### src/rtl/decode_stage.sv
// Decode stage: splits instruction fields, reads operands through
// req/ack register ports and blocks on RAW hazards via a scoreboard.
module decode_stage #(
  parameter int WIDTH        = 32,
  parameter int REG_ADDR_LEN = 5,
  parameter int PC_WIDTH     = WIDTH - 2
) (
  input  logic                    clk,
  input  logic                    rst_n,
  input  logic                    in_valid,
  output logic                    in_ready,
  input  logic [WIDTH-1:0]        ir_in,
  input  logic [PC_WIDTH-1:0]     pc_in,
  output logic                    out_valid,
  input  logic                    out_ready,
  output logic [WIDTH-1:0]        ir_out,
  output logic [PC_WIDTH-1:0]     pc_out,
  output logic [WIDTH-1:0]        x,
  output logic [WIDTH-1:0]        y,
  output logic [REG_ADDR_LEN-1:0] dst,
  output logic                    illegal,
  output logic [REG_ADDR_LEN-1:0] rd1_addr,
  output logic [REG_ADDR_LEN-1:0] rd2_addr,
  output logic                    rd1_en,
  output logic                    rd2_en,
  input  logic [WIDTH-1:0]        rd1_data,
  input  logic [WIDTH-1:0]        rd2_data,
  input  logic                    rd1_ack,
  input  logic                    rd2_ack,
  input  logic                    wb_en,
  input  logic [REG_ADDR_LEN-1:0] wb_addr,
  input  logic                    flush
);

  localparam int NREG = 2 ** REG_ADDR_LEN;

  localparam logic [1:0] S_IDLE  = 2'd0;
  localparam logic [1:0] S_CHECK = 2'd1;
  localparam logic [1:0] S_READ  = 2'd2;
  localparam logic [1:0] S_OUT   = 2'd3;

  localparam logic [5:0] OP_NOP  = 6'h00;
  localparam logic [5:0] OP_R    = 6'h01;
  localparam logic [5:0] OP_I    = 6'h02;
  localparam logic [5:0] OP_BR   = 6'h03;
  localparam logic [5:0] OP_J    = 6'h04;
  localparam logic [5:0] OP_HALT = 6'h05;

  localparam logic [WIDTH-1:0] NOP_IR = '0;

  logic [1:0]              state_q, state_d;
  logic [WIDTH-1:0]        ir_q, ir_d;
  logic [PC_WIDTH-1:0]     pc_q, pc_d;
  logic [WIDTH-1:0]        x_q, x_d;
  logic [WIDTH-1:0]        y_q, y_d;
  logic [NREG-1:0]         sb_q, sb_d;
  logic                    rd1_en_q, rd1_en_d;
  logic                    rd2_en_q, rd2_en_d;
  logic [REG_ADDR_LEN-1:0] rd1_addr_q, rd1_addr_d;
  logic [REG_ADDR_LEN-1:0] rd2_addr_q, rd2_addr_d;

  logic [5:0]              opc;
  logic [REG_ADDR_LEN-1:0] f_rd, f_rs, f_rt, src1, dst_w;
  logic [15:0]             imm;
  logic [25:0]             tgt;
  logic [WIDTH-1:0]        sext, zext;
  logic is_r, is_i, is_br, is_j, is_ill;
  logic need1, need2, hazard, fire;

  assign opc  = ir_q[31:26];
  assign f_rd = REG_ADDR_LEN'(ir_q[25:21]);
  assign f_rs = REG_ADDR_LEN'(ir_q[20:16]);
  assign f_rt = REG_ADDR_LEN'(ir_q[15:11]);
  assign imm  = ir_q[15:0];
  assign tgt  = ir_q[25:0];
  assign sext = {{(WIDTH-16){imm[15]}}, imm};
  assign zext = {{(WIDTH-26){1'b0}}, tgt};

  always_comb begin
    is_r   = 1'b0;
    is_i   = 1'b0;
    is_br  = 1'b0;
    is_j   = 1'b0;
    is_ill = 1'b0;
    unique case (1'b1)
      (opc == OP_R):  is_r  = 1'b1;
      (opc == OP_I):  is_i  = 1'b1;
      (opc == OP_BR): is_br = 1'b1;
      (opc == OP_J):  is_j  = 1'b1;
      (opc == OP_NOP),
      (opc == OP_HALT): ;
      default: is_ill = 1'b1;
    endcase
  end

  // Branches compare against R[Rd], so Rd feeds port 1 instead of Rs.
  assign src1   = is_br ? f_rd : f_rs;
  assign need1  = (is_r | is_i | is_br) & (src1 != '0);
  assign need2  = is_r & (f_rt != '0);
  assign hazard = (need1 & sb_q[src1]) | (need2 & sb_q[f_rt]);
  assign dst_w  = (is_r | is_i) ? f_rd : '0;
  assign fire   = (state_q == S_OUT) & out_ready & ~flush;

  always_comb begin
    state_d    = state_q;
    ir_d       = ir_q;
    pc_d       = pc_q;
    x_d        = x_q;
    y_d        = y_q;
    rd1_en_d   = rd1_en_q;
    rd2_en_d   = rd2_en_q;
    rd1_addr_d = rd1_addr_q;
    rd2_addr_d = rd2_addr_q;
    unique case (state_q)
      S_IDLE: begin
        if (in_valid) begin
          ir_d    = ir_in;
          pc_d    = pc_in;
          state_d = S_CHECK;
        end
      end
      S_CHECK: begin
        if (!hazard) begin
          x_d        = is_j ? zext : '0;
          y_d        = (is_i | is_br) ? sext : '0;
          rd1_en_d   = need1;
          rd2_en_d   = need2;
          rd1_addr_d = need1 ? src1 : '0;
          rd2_addr_d = need2 ? f_rt : '0;
          state_d    = (need1 | need2) ? S_READ : S_OUT;
        end
      end
      S_READ: begin
        if (rd1_en_q && rd1_ack) begin
          x_d      = rd1_data;
          rd1_en_d = 1'b0;
        end
        if (rd2_en_q && rd2_ack) begin
          y_d      = rd2_data;
          rd2_en_d = 1'b0;
        end
        if (!rd1_en_d && !rd2_en_d) state_d = S_OUT;
      end
      S_OUT: begin
        if (out_ready) state_d = S_IDLE;
      end
    endcase
    if (flush) begin
      state_d  = S_IDLE;
      ir_d     = NOP_IR;
      x_d      = '0;
      y_d      = '0;
      rd1_en_d = 1'b0;
      rd2_en_d = 1'b0;
    end
  end

  // A retire and a new claim on the same register: the claim must win.
  always_comb begin
    sb_d = sb_q;
    if (wb_en) sb_d[wb_addr] = 1'b0;
    if (fire && dst_w != '0) sb_d[dst_w] = 1'b1;
  end

  always_ff @(posedge clk or negedge rst_n) begin
    if (!rst_n) begin
      state_q    <= S_IDLE;
      ir_q       <= NOP_IR;
      pc_q       <= '0;
      x_q        <= '0;
      y_q        <= '0;
      sb_q       <= '0;
      rd1_en_q   <= 1'b0;
      rd2_en_q   <= 1'b0;
      rd1_addr_q <= '0;
      rd2_addr_q <= '0;
    end else begin
      state_q    <= state_d;
      ir_q       <= ir_d;
      pc_q       <= pc_d;
      x_q        <= x_d;
      y_q        <= y_d;
      sb_q       <= sb_d;
      rd1_en_q   <= rd1_en_d;
      rd2_en_q   <= rd2_en_d;
      rd1_addr_q <= rd1_addr_d;
      rd2_addr_q <= rd2_addr_d;
    end
  end

  assign in_ready  = (state_q == S_IDLE) & rst_n;
  assign out_valid = (state_q == S_OUT);
  assign ir_out    = ir_q;
  assign pc_out    = pc_q;
  assign x         = x_q;
  assign y         = y_q;
  assign dst       = dst_w;
  assign illegal   = is_ill;
  assign rd1_en    = rd1_en_q;
  assign rd2_en    = rd2_en_q;
  assign rd1_addr  = rd1_addr_q;
  assign rd2_addr  = rd2_addr_q;

endmodule

### config.mk
export PLATFORM = ihp-sg13g2
export DESIGN_NAME = decode_stage
export DESIGN_NICKNAME = d
export VERILOG_FILES = /design/src/rtl/decode_stage.sv
export SDC_FILE = /design/constraint.sdc
export NUM_CORES = 1
export LEC_CHECK = 0
export BUFFER_PORTS_ARGS = -buffer_cell sg13g2_buf_2
export CORE_AREA = 20 20 205 208
export DETAILED_ROUTE_END_ITERATION = 8
export DIE_AREA = 0 0 225 228
export GPL_TIMING_DRIVEN = 0
export PLACE_DENSITY = 0.89
export SLEW_MARGIN = 20
export SYNTH_ARGS = -nofsm -noshare
export SYNTH_HDL_FRONTEND = slang
export SYNTH_SLANG_ARGS = --single-unit
### constraint.sdc
create_clock -name clk -period 2.3 [get_ports clk]
set_clock_uncertainty 0.2 [all_clocks]
set_input_delay 0.46 -clock clk [delete_from_list [all_inputs] [get_ports clk]]
set_output_delay 0.46 -clock clk [all_outputs]
set_load 0.02 [all_outputs]
### Word-level counts from Yosys, hierarchy flattened

Cells that the tools add are included.
Widths: inputs -> output; s select.

| word-level totals | value |
|---|---|
| register bits | 172 |
| bits of input ports | 139 |
| output and inout bits | 146 |
| word-level logic and storage cells | 120 |

| cells by class | value |
|---|---|
| $lt $le $gt $ge | 6 |
| equal/unequal tests | 14 |
| muxes and demuxes | 49 |
| bitwise operators | 17 |
| reductions and logical operators | 24 |

Operators by type and width:

| kind | count |
|---|---|
| $mux 32 | 12 |
| $pmux 32 s2 | 2 |
| $and 32x32->32 | 1 |
| $not 32->32 | 1 |
| $or 32x32->32 | 1 |
| $mux 26 | 1 |
| $lt 5x6->1 const B | 4 |
| $mux 5 | 4 |
| $mux 1 | 18 |
| $ne 3x3->1 const B | 5 |
| $reduce_bool 5->1 | 3 |
| $eq 6x2->1 const B | 2 |
| $eq 6x3->1 const B | 2 |
| $bmux 1 s5 | 2 |
| $demux 1 s5 | 2 |
| $ge 5x1->1 const B | 2 |
| $mux 2 | 5 |
| $pmux 2 s4 | 1 |
| $reduce_and 2->1 | 4 |
| $and 1x1->1 | 7 |
| $eq 6x1->1 const B | 1 |
| $logic_and 1x1->1 | 6 |
| $logic_not 6->1 | 1 |
| $reduce_and 3->1 | 2 |
| other kinds (12) | 21 |

### Longest topological paths before layout

Gate-level depths: netlist (run 1).

| depth | value |
|---|---|
| depth after elaboration | 10 |
| depth in mapped cells | 15 |
| depth with buffers taken out | 9 |

### Least setup slack after synthesis (run 1)

OpenSTA, ideal clock, no wires.

| timing path | value |
|---|---|
| path type | register to register |
| start point | register ir_q[11], in the netlist ir_out[11] |
| end point | register x_q[0], in the netlist x[0] |
| library setup time | 122 ps |
| data arrival time | 1948 ps |
| data required time | 1978 ps |
| path slack | 30 ps |
| cell stages (with the launch flop) | 14 |
| buffers on the path | 4 |
| period minus slack after synthesis | 2270 ps |
| path through | dfrbpq_1 > buf_1 > mux4_1 > mux2_1 > mux4_1 > a21o_1 > a221oi_1 > o21ai_1 > or3_1 > buf_4 > nand3b_1 > buf_8 > buf_16 > mux2_1 |

| on the way | value |
|---|---|
| cells in the longest elaborated chain, start to end | 6 |
| elaborated cells on any way between the ends | 8 |
| those cells by class | eq/ne (1); mux (2); bitwise (3); reduce/logical (2) |

Ends and longest elaborated chain:

| what | line | text |
|---|---|---|
| start, declared | 52 | `logic [WIDTH-1:0] ir_q, ir_d;` |
| start signal, assigned | 179 | `ir_q <= ir_d;` |
| $bmux 1 s5 / $reduce_bool 5->1 (equally long branches) | 100, 99 |  |
| $mux 1 (not written as such) / $and 1x1->1 (equally long branches) | 100, 99 |  |
| $and 1x1->1 * | 100 | `assign hazard = (need1 & sb_q[src1]) \| (need2 & sb_q[f_rt]);` |
| $or 1x1->1 * | 100 |  |
| $ne 3x3->1 (no line) * | - |  |
| $reduce_and 3->1 (no line) * | - |  |
| end signal, assigned | 170 | `x_q <= '0;` |
| end signal, assigned | 181 | `x_q <= x_d;` |
| end, declared | 54 | `logic [WIDTH-1:0] x_q, x_d;` |

Every way passes the cells marked *; elsewhere a longest branch is shown, timed or not. The select of a mux whose other input is x is not followed.
A chain may end at the register's enable or synchronous reset.

### Worst setup path after layout (run 1)

| timing path | value |
|---|---|
| start point | register ir_q[28], in the netlist ir_out[28] |
| end point | register y_q[23], in the netlist y[23] |

| on the way | value |
|---|---|
| cells in the longest elaborated chain, start to end | 9 |
| elaborated cells on any way between the ends | 24 |
| those cells by class | eq/ne (4); mux (10); bitwise (8); reduce/logical (2) |

Ends and longest elaborated chain:

| what | line | text |
|---|---|---|
| $eq 6x2->1, or another cell as far along | 88 | `(opc == OP_BR): is_br = 1'b1;` |
| $mux 1 | 85 | `unique case (1'b1)` |
| $mux 5 / $or 1x1->1 (equally long branches) | 97, 98 |  |
| $bmux 1 s5, or another cell as far along | 100 |  |
| $mux 1 (not written as such) / $and 1x1->1 (equally long branches) | 100, 98 |  |
| $and 1x1->1 | 100 |  |
| $or 1x1->1 | 100 |  |
| $ne 3x3->1 (no line) | - |  |
| $reduce_and 3->1 (no line) | - |  |
| end signal, assigned | 182 | `y_q <= y_d;` |
| end, declared | 55 | `logic [WIDTH-1:0] y_q, y_d;` |

Several ways; a longest one is shown, not always the timed one. The select of a mux whose other input is x is not followed.

==> results_dict.tcl, run 1 <==
set metrics [dict create \
    tightest_slew_ns 0.543 \
    violations "max-fanout violations, negative setup slack" \
    path_delay_family "simple AND/OR/NAND/NOR gates" \
    syn_area_um2 16200 \
    place_ws_ns -0.659 \
    critPathMaxFanout 8 \
    syn_nets 1001 \
    drive_above_1_share_pct 31.3 \
    hold_class "input pin to flop" \
    leakage_uw 0.967 \
    ys_seq_elements 172 \
    finalCritPeriodShare_pct 105 \
    cts-buffers-inserted 49 \
    avgRoutedWirePerCell_um 35.8 \
    die_h_um 228 \
    status "complete, but fails checks" \
    fmax_mhz 413 \
    cp.required_ns 2.35 \
    grt_overflow 0 \
    h-tree-depth 5 \
    die_area_um2 51300 \
    synth_area_leader_cell "dfrbpq_1" \
    vias 8631 \
    cp-start-kind "flop" \
    metal4_usage_pct 0.588 \
    synth_cell_types 35 \
    clk_path_buf_depth 3 \
    diodes 0 \
    path_buf_inv 6 \
    yosysTopAreaCellShare_pct 52.0 \
    dpl_cell_area_um2 19300 \
    path_cells "buf_1 > nor4_2 > buf_4 > buf_1 > nand2_1 > or3_1 > a21oi_2 > o21ai_1 > a21oi_2 > or3_1 > nand3b_1 > buf_8 > buf_16 > buf_16 > mux2_1" \
    path_class "flop to flop" \
    rows 49 \
    grt_util_all_layers_pct 11.7 \
    place_congestion 0.635 \
    dr.pass1.iters 5 \
    clock-sinks 172 \
    synth.top_cells.by_count "dfrbpq_1 (172), mux2_1 (112), nand2_1 (92), o21ai_1 (83), buf_1 (58)" \
    grt_setup_unrepaired "yes" \
    yosysMostFrequentCell "dfrbpq_1" \
    final_nets 1458 \
    cts-root-buf "buf_8" \
    drcViolationCount 0 \
    grt.busiest_layer "Metal2" \
    num_tap_cells 0 \
    multi_input_area_um2 6570 \
    critPathMaxStageDelay_ns 0.23 \
    design_area_um2 22200 \
    synth.avg_cell_area_um2 18.8 \
    ios 285 \
    p_total_uw 9400 \
    worst_path_max_delay_cell "or3_1" \
    coreArea_um2 34200 \
    dr_wl_metal3_um 21500 \
    grt_pass1_wl_um 67500 \
    wl_metal2_um 23100 \
    grt_pass1_vias 8540 \
    period_needed_ns 2.42 \
    clk_pin_slew_ns 0.03 \
    setup_viol_count_final 69 \
    finalHoldViolations 0 \
    metal3_usage_pct 19.1 \
    use_metal2_pct 28.2 \
    metal4_length_um 2770 \
    synthCells 862 \
    register_area_um2 8440 \
    synth_area_leaders "dfrbpq_1 (52%), mux2_1 (13%), o21ai_1 (4.6%)" \
    holdBufCountCts 0 \
    maxSlewHeadroom_pct 78.3 \
    dp_hpwl_um 36000 \
    ys_seq_area_share_pct 52.0 \
    synth_flop_cell "dfrbpq_1" \
    fin_ws_ns -0.121 \
    antenna_found_initial 0 \
    drt-initial-drc-count 736 \
    ant_nets 0 \
    synth_warnings 1 \
    initial_utilization_pct 47.4 \
    cts_tree "done" \
    area_growth_syn_to_layout_pct 36.8 \
    power.density_nw_per_um2 424 \
    finalSetupTns_ns -5.68 \
    die_w_um 225 \
    grt_max_degree 17 \
    clock_latency_ns 0.37 \
    max-cap-violations 0 \
    slew_violations 0 \
    port_buffers 282 \
    end_kind "flop" \
    fill_cells 1524 \
    peakVddDrop_uv 8800 \
    worstPathArrival_ns 2.47 \
    drt-vias-per-instance 6.49 \
    drv_fanout 1 \
    finalWirelength_um 47600 \
]
power breakdown:
group	total [µW]	switching (µW)	internal, µW
Combinational	1760	852	908
Clock	3070	995	2080
Sequential	4560	119	4440
through the flow:
stage / utilization (%) / hold slack, ns / instances
floorplan: - / 0.0628 / 862
global placement: 54.8 / 0.0739 / 1144
detailed placement: 56.4 / 0.0764 / 1219
CTS: 64.0 / 0.0348 / 1321
global route: 64.8 / 0.0384 / 1329
finish: 64.8 / 0.0581 / 1329
path summary, 6_finish.rpt:
| path | startpoint | endpoint | slack (ns) | cells after the start |
|---|---|---|---|---|
| max | ir_out[28] | y[23] | -0.12 | 15 |
| min | ir_in[15] | ir_out[15] | 0.06 | 3 |
| max reg2reg | ir_out[28] | y[23] | -0.12 | 15 |
| min reg2reg | sb_q[0] | sb_q[0] | 0.10 | 2 |
| max in group asynchronous | rst_n | pc_out[0] | 0.79 | 5 |
| min in group asynchronous | rst_n | pc_out[9] | 0.29 | 2 |
state kept, by name, summed over array words and instances, names as in the netlist:
register,flops
ir_out,32
sb_q,32
x,32
y,32
pc_out,30
rd1_addr,5
rd2_addr,5
state_q,2
rd1_en,1
rd2_en,1
worst min-delay path: cells and delay by family:
kind,cells,cell delay (ns)
buf+inv,1,0.06
simple gates,1,0.03
compound gates,1,0.05
timing repair:
item	in CTS	in global routing
pin swaps	18	19
hold endpoints to repair	0	0
endpoints found under the setup margin	83	82
gates resized for setup	79	30
setup buffers	45	15
cell usage in the layout (no fill, tap or decap):
master and count:
a21o_1 21, a21oi_1 49, a21oi_2 3, a221oi_1 6, a22oi_1 46, and2_1 20, and2_2 1, and3_1 4
and4_1 3, buf_1 147, buf_16 37, buf_2 292, buf_4 4, buf_8 57, dfrbpq_1 164, dfrbpq_2 8
inv_1 68, mux2_1 112, mux4_1 11, nand2_1 92, nand2_2 4, nand2b_1 14, nand3_1 20, nand3b_1 10
nand4_1 2, nor2_1 12, nor2_2 3, nor2b_1 10, nor3_1 5, nor3_2 1, nor4_1 5, nor4_2 6
o21ai_1 83, or2_1 2, or3_1 5, or4_1 1, xnor2_1 1
cell type report:
class,count,share of cell area (%)
clock inverter,12,0.295
inverter,56,1.37
buffer,79,4.71
multi-input combinational,552,29.6
clock buffer,49,6.78
sequential,172,38.1
timing repair buffer,409,19.2
cells by family after synthesis:
group	count (synthesis)	share of synthesized area, %
AND/OR/NAND/NOR	220	12.2
AO/OA/AOI/OAI	208	12.8
flip-flops	172	52.0
buffers and inverters	138	7.77
multiplexers	123	15.1
XOR/XNOR	1	0.0895
layer usage:
metal	part of all wire, %	vias up
Metal3	45	428
Metal5	0.41	-
Metal2	49	4089
Metal1	-	4102
Metal4	5.8	12
Note: power is estimated with default switching activity, not from simulation.
==> run 2: changes to the inputs <==
--- a/config.mk
+++ b/config.mk
@@ -6,11 +6,12 @@
 export NUM_CORES = 1
 export LEC_CHECK = 0
 export BUFFER_PORTS_ARGS = -buffer_cell sg13g2_buf_2
-export CORE_AREA = 20 20 205 208
+export CORE_AREA = 20 20 198 201
 export DETAILED_ROUTE_END_ITERATION = 8
-export DIE_AREA = 0 0 225 228
+export DIE_AREA = 0 0 218 221
+export GPL_ROUTABILITY_DRIVEN = 0
 export GPL_TIMING_DRIVEN = 0
-export PLACE_DENSITY = 0.89
+export PLACE_DENSITY = 0.91
 export SLEW_MARGIN = 20
 export SYNTH_ARGS = -nofsm -noshare
 export SYNTH_HDL_FRONTEND = slang
==> constraint.sdc (replaced) <==
create_clock -name clk -period 2.65 [get_ports clk]
set_clock_uncertainty 0.2 [all_clocks]
set_input_delay 0.53 -clock clk [delete_from_list [all_inputs] [get_ports clk]]
set_output_delay 0.53 -clock clk [all_outputs]
set_load 0.02 [all_outputs]
==> results_dict.tcl, run 2 (same netlist as run 1, synthesis figures left out) <==
set metrics [dict create \
    status "complete, but fails checks" \
    violations "max-fanout violations" \
    period_needed_ns 2.59 \
    p_sw_uw 1650 \
    layout.cells.most_common "buf_2" \
    coreArea_um2 31600 \
    grt_pass1_vias 8261 \
    cts_tree "done" \
    hold_class "flop to flop" \
    switching_share_pct 20.8 \
    fill_cells 1420 \
    fmax_mhz 387 \
    max-cap-violations 0 \
    grt_util_all_layers_pct 12.2 \
    end_kind "flop" \
    die_w_um 218 \
    peakVddDrop_uv 11000 \
    drt-vias-per-instance 6.57 \
    use_metal2_pct 30.0 \
    p_total_uw 7940 \
    finalCritPeriodShare_pct 97.6 \
    grt_pass1_wl_um 65700 \
    port_buffers 282 \
    worstPathArrival_ns 2.64 \
    critPathMaxFanout 8 \
    power_frac_clock_pct 33.6 \
    area_growth_syn_to_layout_pct 30.0 \
    antenna_found_initial 0 \
    diodes 0 \
    ios 285 \
    setup_viol_count_final 0 \
    initial_utilization_pct 51.4 \
    drt-initial-drc-count 624 \
    grt_max_degree 17 \
    slew_violations 0 \
    vias 8477 \
    num_tap_cells 0 \
    mostFrequentLayoutCells "buf_2 (289), dfrbpq_1 (168), buf_1 (131)" \
    drcViolationCount 0 \
    register_area_um2 8430 \
    power.density_nw_per_um2 377 \
    leakage_uw 0.835 \
    cts-buffers-inserted 49 \
    avgRoutedWirePerCell_um 35.3 \
    tightest_slew_ns 0.602 \
    clock-sinks 172 \
    grt.busiest_layer "Metal2" \
    cts-root-buf "buf_8" \
    holdBufCountCts 0 \
    cp-start-kind "flop" \
    dp_hpwl_um 36300 \
    h-tree-depth 5 \
    dr.pass1.iters 5 \
    clk_path_buf_depth 3 \
    clock_latency_ns 0.38 \
    cp.required_ns 2.70 \
    finalHoldViolations 0 \
    multi_input_area_um2 6530 \
    combPwrFrac_pct 16.5 \
    final_nets 1419 \
    die_area_um2 48200 \
    drv_fanout 1 \
    clk_pin_slew_ns 0.03 \
    maxSlewHeadroom_pct 76.0 \
    grt_overflow 0 \
    drive_above_1_share_pct 29.7 \
    finalSetupTns_ns 0 \
    p_int_uw 6290 \
    metal3_usage_pct 19.5 \
    metal4_usage_pct 0.668 \
    die_h_um 221 \
    ant_nets 0 \
    finalWirelength_um 45500 \
    rows 47 \
    power_frac_seq_pct 49.8 \
    path_class "flop to flop" \
]
==> run 2: timing repair <==
action / CTS / global route
setup buffers: 3 / 7
gates cloned: 0 / 0
pin swaps: 2 / 6
gates resized for setup: 18 / 15
setup endpoints to repair: 66 / 66
==> run 2: final cells by class <==
| cell class | count | share of cell area [%] |
|---|---|---|
| sequential | 172 | 40.0 |
| multi-input combinational | 552 | 31.0 |
| inverter | 56 | 1.45 |
| buffer | 81 | 4.53 |
| clock buffer | 49 | 7.13 |
| timing repair buffer | 368 | 15.6 |
| clock inverter | 12 | 0.310 |
==> run 2: power groups by stage <==
stage | Sequential, µW | Clock, µW | Combinational, µW
after global placement | 3990 | 0 | 1200
final | 3960 | 2670 | 1310
after detailed placement | 3980 | 0 | 1270
after CTS | 3960 | 2670 | 1290
after global routing | 3980 | 2780 | 1390
after floorplan | 4100 | 0 | 620
==> run 2: metal layers <==
layer	share of wire, %	routed length, µm
Metal4	6.4	2890
Metal5	0.24	108
Metal3	45	20700
Metal2	48	21800
==> run 2: path summary, 6_finish.rpt <==
kind	from	end	slack [ns]	cells after the start
hold / removal	rd1_addr[0]	rd1_addr[0]	0.09	2
min in group asynchronous	rst_n	y[8]	0.34	2
max in group asynchronous	rst_n	pc_out[4]	1.10	5
hold reg to reg	rd1_addr[0]	rd1_addr[0]	0.09	2
setup / recovery	ir_out[30]	x[6]	0.06	15
setup reg to reg	ir_out[30]	x[6]	0.06	15
==> run 2: per-stage QoR <==
step	setup slack (ns)	hold WS (ns)	instance area (µm²)	util, %	std cells
global placement	-0.741	0.0742	18800	59.5	1144
floorplan	0.380	0.0628	16200	-	862
CTS	0.00592	0.0883	21000	66.5	1284
global route	-0.0177	0.0945	21100	66.8	1290
finish	0.0632	0.0918	21100	66.8	1290
detailed placement	-0.285	0.0808	19300	61.2	1220
==> run 2: critical path, stage by stage (launching register included) <==
cell      delay [ns]
dfrbpq_2        0.21
or4_1           0.21
buf_4           0.09
o21ai_1         0.09
buf_2           0.13
nand2_2         0.16
mux4_1          0.26
a22oi_1         0.09
o21ai_1         0.19
or3_1           0.14
buf_4           0.11
nand3b_1        0.12
buf_8           0.13
buf_16          0.08
buf_4           0.10
mux2_1          0.15
==> run 3: changes to the inputs <==
--- a/config.mk
+++ b/config.mk
@@ -11,7 +11,7 @@
 export DIE_AREA = 0 0 218 221
 export GPL_ROUTABILITY_DRIVEN = 0
 export GPL_TIMING_DRIVEN = 0
-export PLACE_DENSITY = 0.91
+export PLACE_DENSITY = 0.77
 export SLEW_MARGIN = 20
 export SYNTH_ARGS = -nofsm -noshare
 export SYNTH_HDL_FRONTEND = slang
==> results_dict.tcl, run 3 (same netlist as run 1, synthesis figures left out) <==
set metrics [dict create \
    dp_hpwl_um 35100 \
    antenna_found_initial 0 \
    finalHoldViolations 0 \
    wl_metal2_um 21700 \
    drt-initial-drc-count 514 \
    instances_no_fill 1294 \
    cp-start-kind "flop" \
    cts_tree "done" \
    coreArea_um2 31600 \
    cts-buffers-inserted 49 \
    post-place-cells 1221 \
    drcViolationCount 0 \
    path_cells "buf_1 > buf_4 > mux4_1 > mux2_1 > mux4_1 > a21o_1 > a221oi_1 > o21ai_1 > or3_1 > buf_4 > nand3b_1 > buf_8 > buf_16 > buf_4 > mux2_1" \
    finalWirelength_um 44000 \
    status "complete, but fails checks" \
    setup_viol_count_final 0 \
    drive_above_1_share_pct 29.6 \
    path_class "flop to flop" \
    grt_overflow 0 \
    port_buffers 282 \
    path_buf_inv 6 \
    slew_violations 0 \
    rows 47 \
    die_h_um 221 \
    mostFrequentLayoutCells "buf_2 (290), dfrbpq_1 (169), buf_1 (133)" \
    multi_input_area_um2 6530 \
    drt-vias-per-instance 6.22 \
    ant_nets 0 \
    die_area_um2 48200 \
    worst_path_max_delay_cell "mux4_1" \
    cts-root-buf "buf_8" \
    critPathMaxStageDelay_ns 0.25 \
    crit_top_cell "buf_4" \
    critPathMaxFanout 8 \
    ios 285 \
    finalCritPeriodShare_pct 96.4 \
    power.density_nw_per_um2 376 \
    clk_path_buf_depth 3 \
    whs_path_depth 2 \
    hold_class "flop to flop" \
    dr_wl_metal3_um 20300 \
    path_depth 15 \
    avgRoutedWirePerCell_um 34.0 \
    worstPathArrival_ns 2.61 \
    clock_latency_ns 0.37 \
    period_needed_ns 2.55 \
    end_kind "flop" \
    register_area_um2 8430 \
    max-cap-violations 0 \
    design_area_um2 21100 \
    reg2reg_depth 15 \
    path_delay_family "multiplexers" \
    clk_pin_slew_ns 0.03 \
    grt_pass1_wl_um 63500 \
    cp.required_ns 2.70 \
    dpl_cell_area_um2 19300 \
    tightest_slew_ns 0.568 \
    grt_util_all_layers_pct 11.8 \
    fill_cells 1506 \
    maxSlewHeadroom_pct 77.3 \
    dr.pass1.iters 4 \
    metal4_length_um 2020 \
    leakage_uw 0.817 \
    die_w_um 218 \
    peakVddDrop_uv 9310 \
    clock-sinks 172 \
    fmax_mhz 392 \
    initial_utilization_pct 51.4 \
    violations "max-fanout violations" \
    num_tap_cells 0 \
    grt_max_degree 17 \
    h-tree-depth 5 \
    layout.cells.most_common "buf_2" \
    p_total_uw 7930 \
    final_nets 1423 \
    area_growth_syn_to_layout_pct 30.2 \
    drv_fanout 1 \
    vias 8046 \
    grt_pass1_vias 8197 \
    diodes 0 \
]
## run 3: cell types whose count changed in the layout (fill, tap and decap cells not counted)
cell      before  now
a21oi_1       50   51
buf_1        131  133
buf_2        289  290
a21oi_2        2    1
dfrbpq_2       4    3
dfrbpq_1     168  169
buf_4         16   18
buf_8         40   39
## run 3: timing repair
action	CTS	global route
setup endpoints to repair	65	61
pin swaps	1	7
gates cloned	0	0
endpoints found under the hold margin	0	0
hold buffers	0	0
gates resized for setup	17	14
setup buffers	2	11
## run 3: path summary, 6_finish.rpt
path / from / end / slack (ns)
max: ir_out[11] / x[19] / 0.1
min: rd2_addr[4] / rd2_addr[4] / 0.1
max reg2reg: ir_out[11] / x[19] / 0.1
min reg2reg: rd2_addr[4] / rd2_addr[4] / 0.1
max in group asynchronous: rst_n / y[17] / 1.16
min in group asynchronous: rst_n / sb_q[29] / 0.50
## run 3: metrics by stage
stage / utilization, % / setup TNS (ns) / hold slack [ns] / worst slack (ns)
detailed placement: 61.3 / -13.31 / 0.0917 / -0.283
global route: 66.9 / -0.746 / 0.0994 / -0.0389
global placement: 59.5 / -66.80 / 0.0732 / -0.866
floorplan: - / 0 / 0.0628 / 0.380
CTS: 66.5 / 0 / 0.0988 / 0.00709
finish: 66.9 / 0 / 0.0995 / 0.0961
## run 3: area by class of cell
| cell class | count | area share (%) |
|---|---|---|
| buffer | 81 | 4.52 |
| clock buffer | 49 | 7.13 |
| clock inverter | 12 | 0.309 |
| inverter | 56 | 1.44 |
| multi-input combinational | 552 | 30.9 |
| sequential | 172 | 40.0 |
| timing repair buffer | 372 | 15.7 |
## run 3: tightest hold or removal path: cells and delay by family, from the launching register on
family,cells,cell delay [ns]
buf+inv,1,0.04
flops,1,0.17
compound gates,1,0.05
## run 3: routing by layer
metal / track usage [%] / share of wire (%) / vias up
Metal5: 0 / 0.039 / -
Metal4: 0.482 / 4.6 / 3
Metal3: 19.3 / 46 / 268
Metal2: 28.6 / 49 / 3761
Metal1: - / - / 4014
## run 3: where the power goes
part	internal (µW)	switching, µW	total [µW]
logic	627	675	1300
registers	3850	99.1	3950
clock network	1800	872	2680
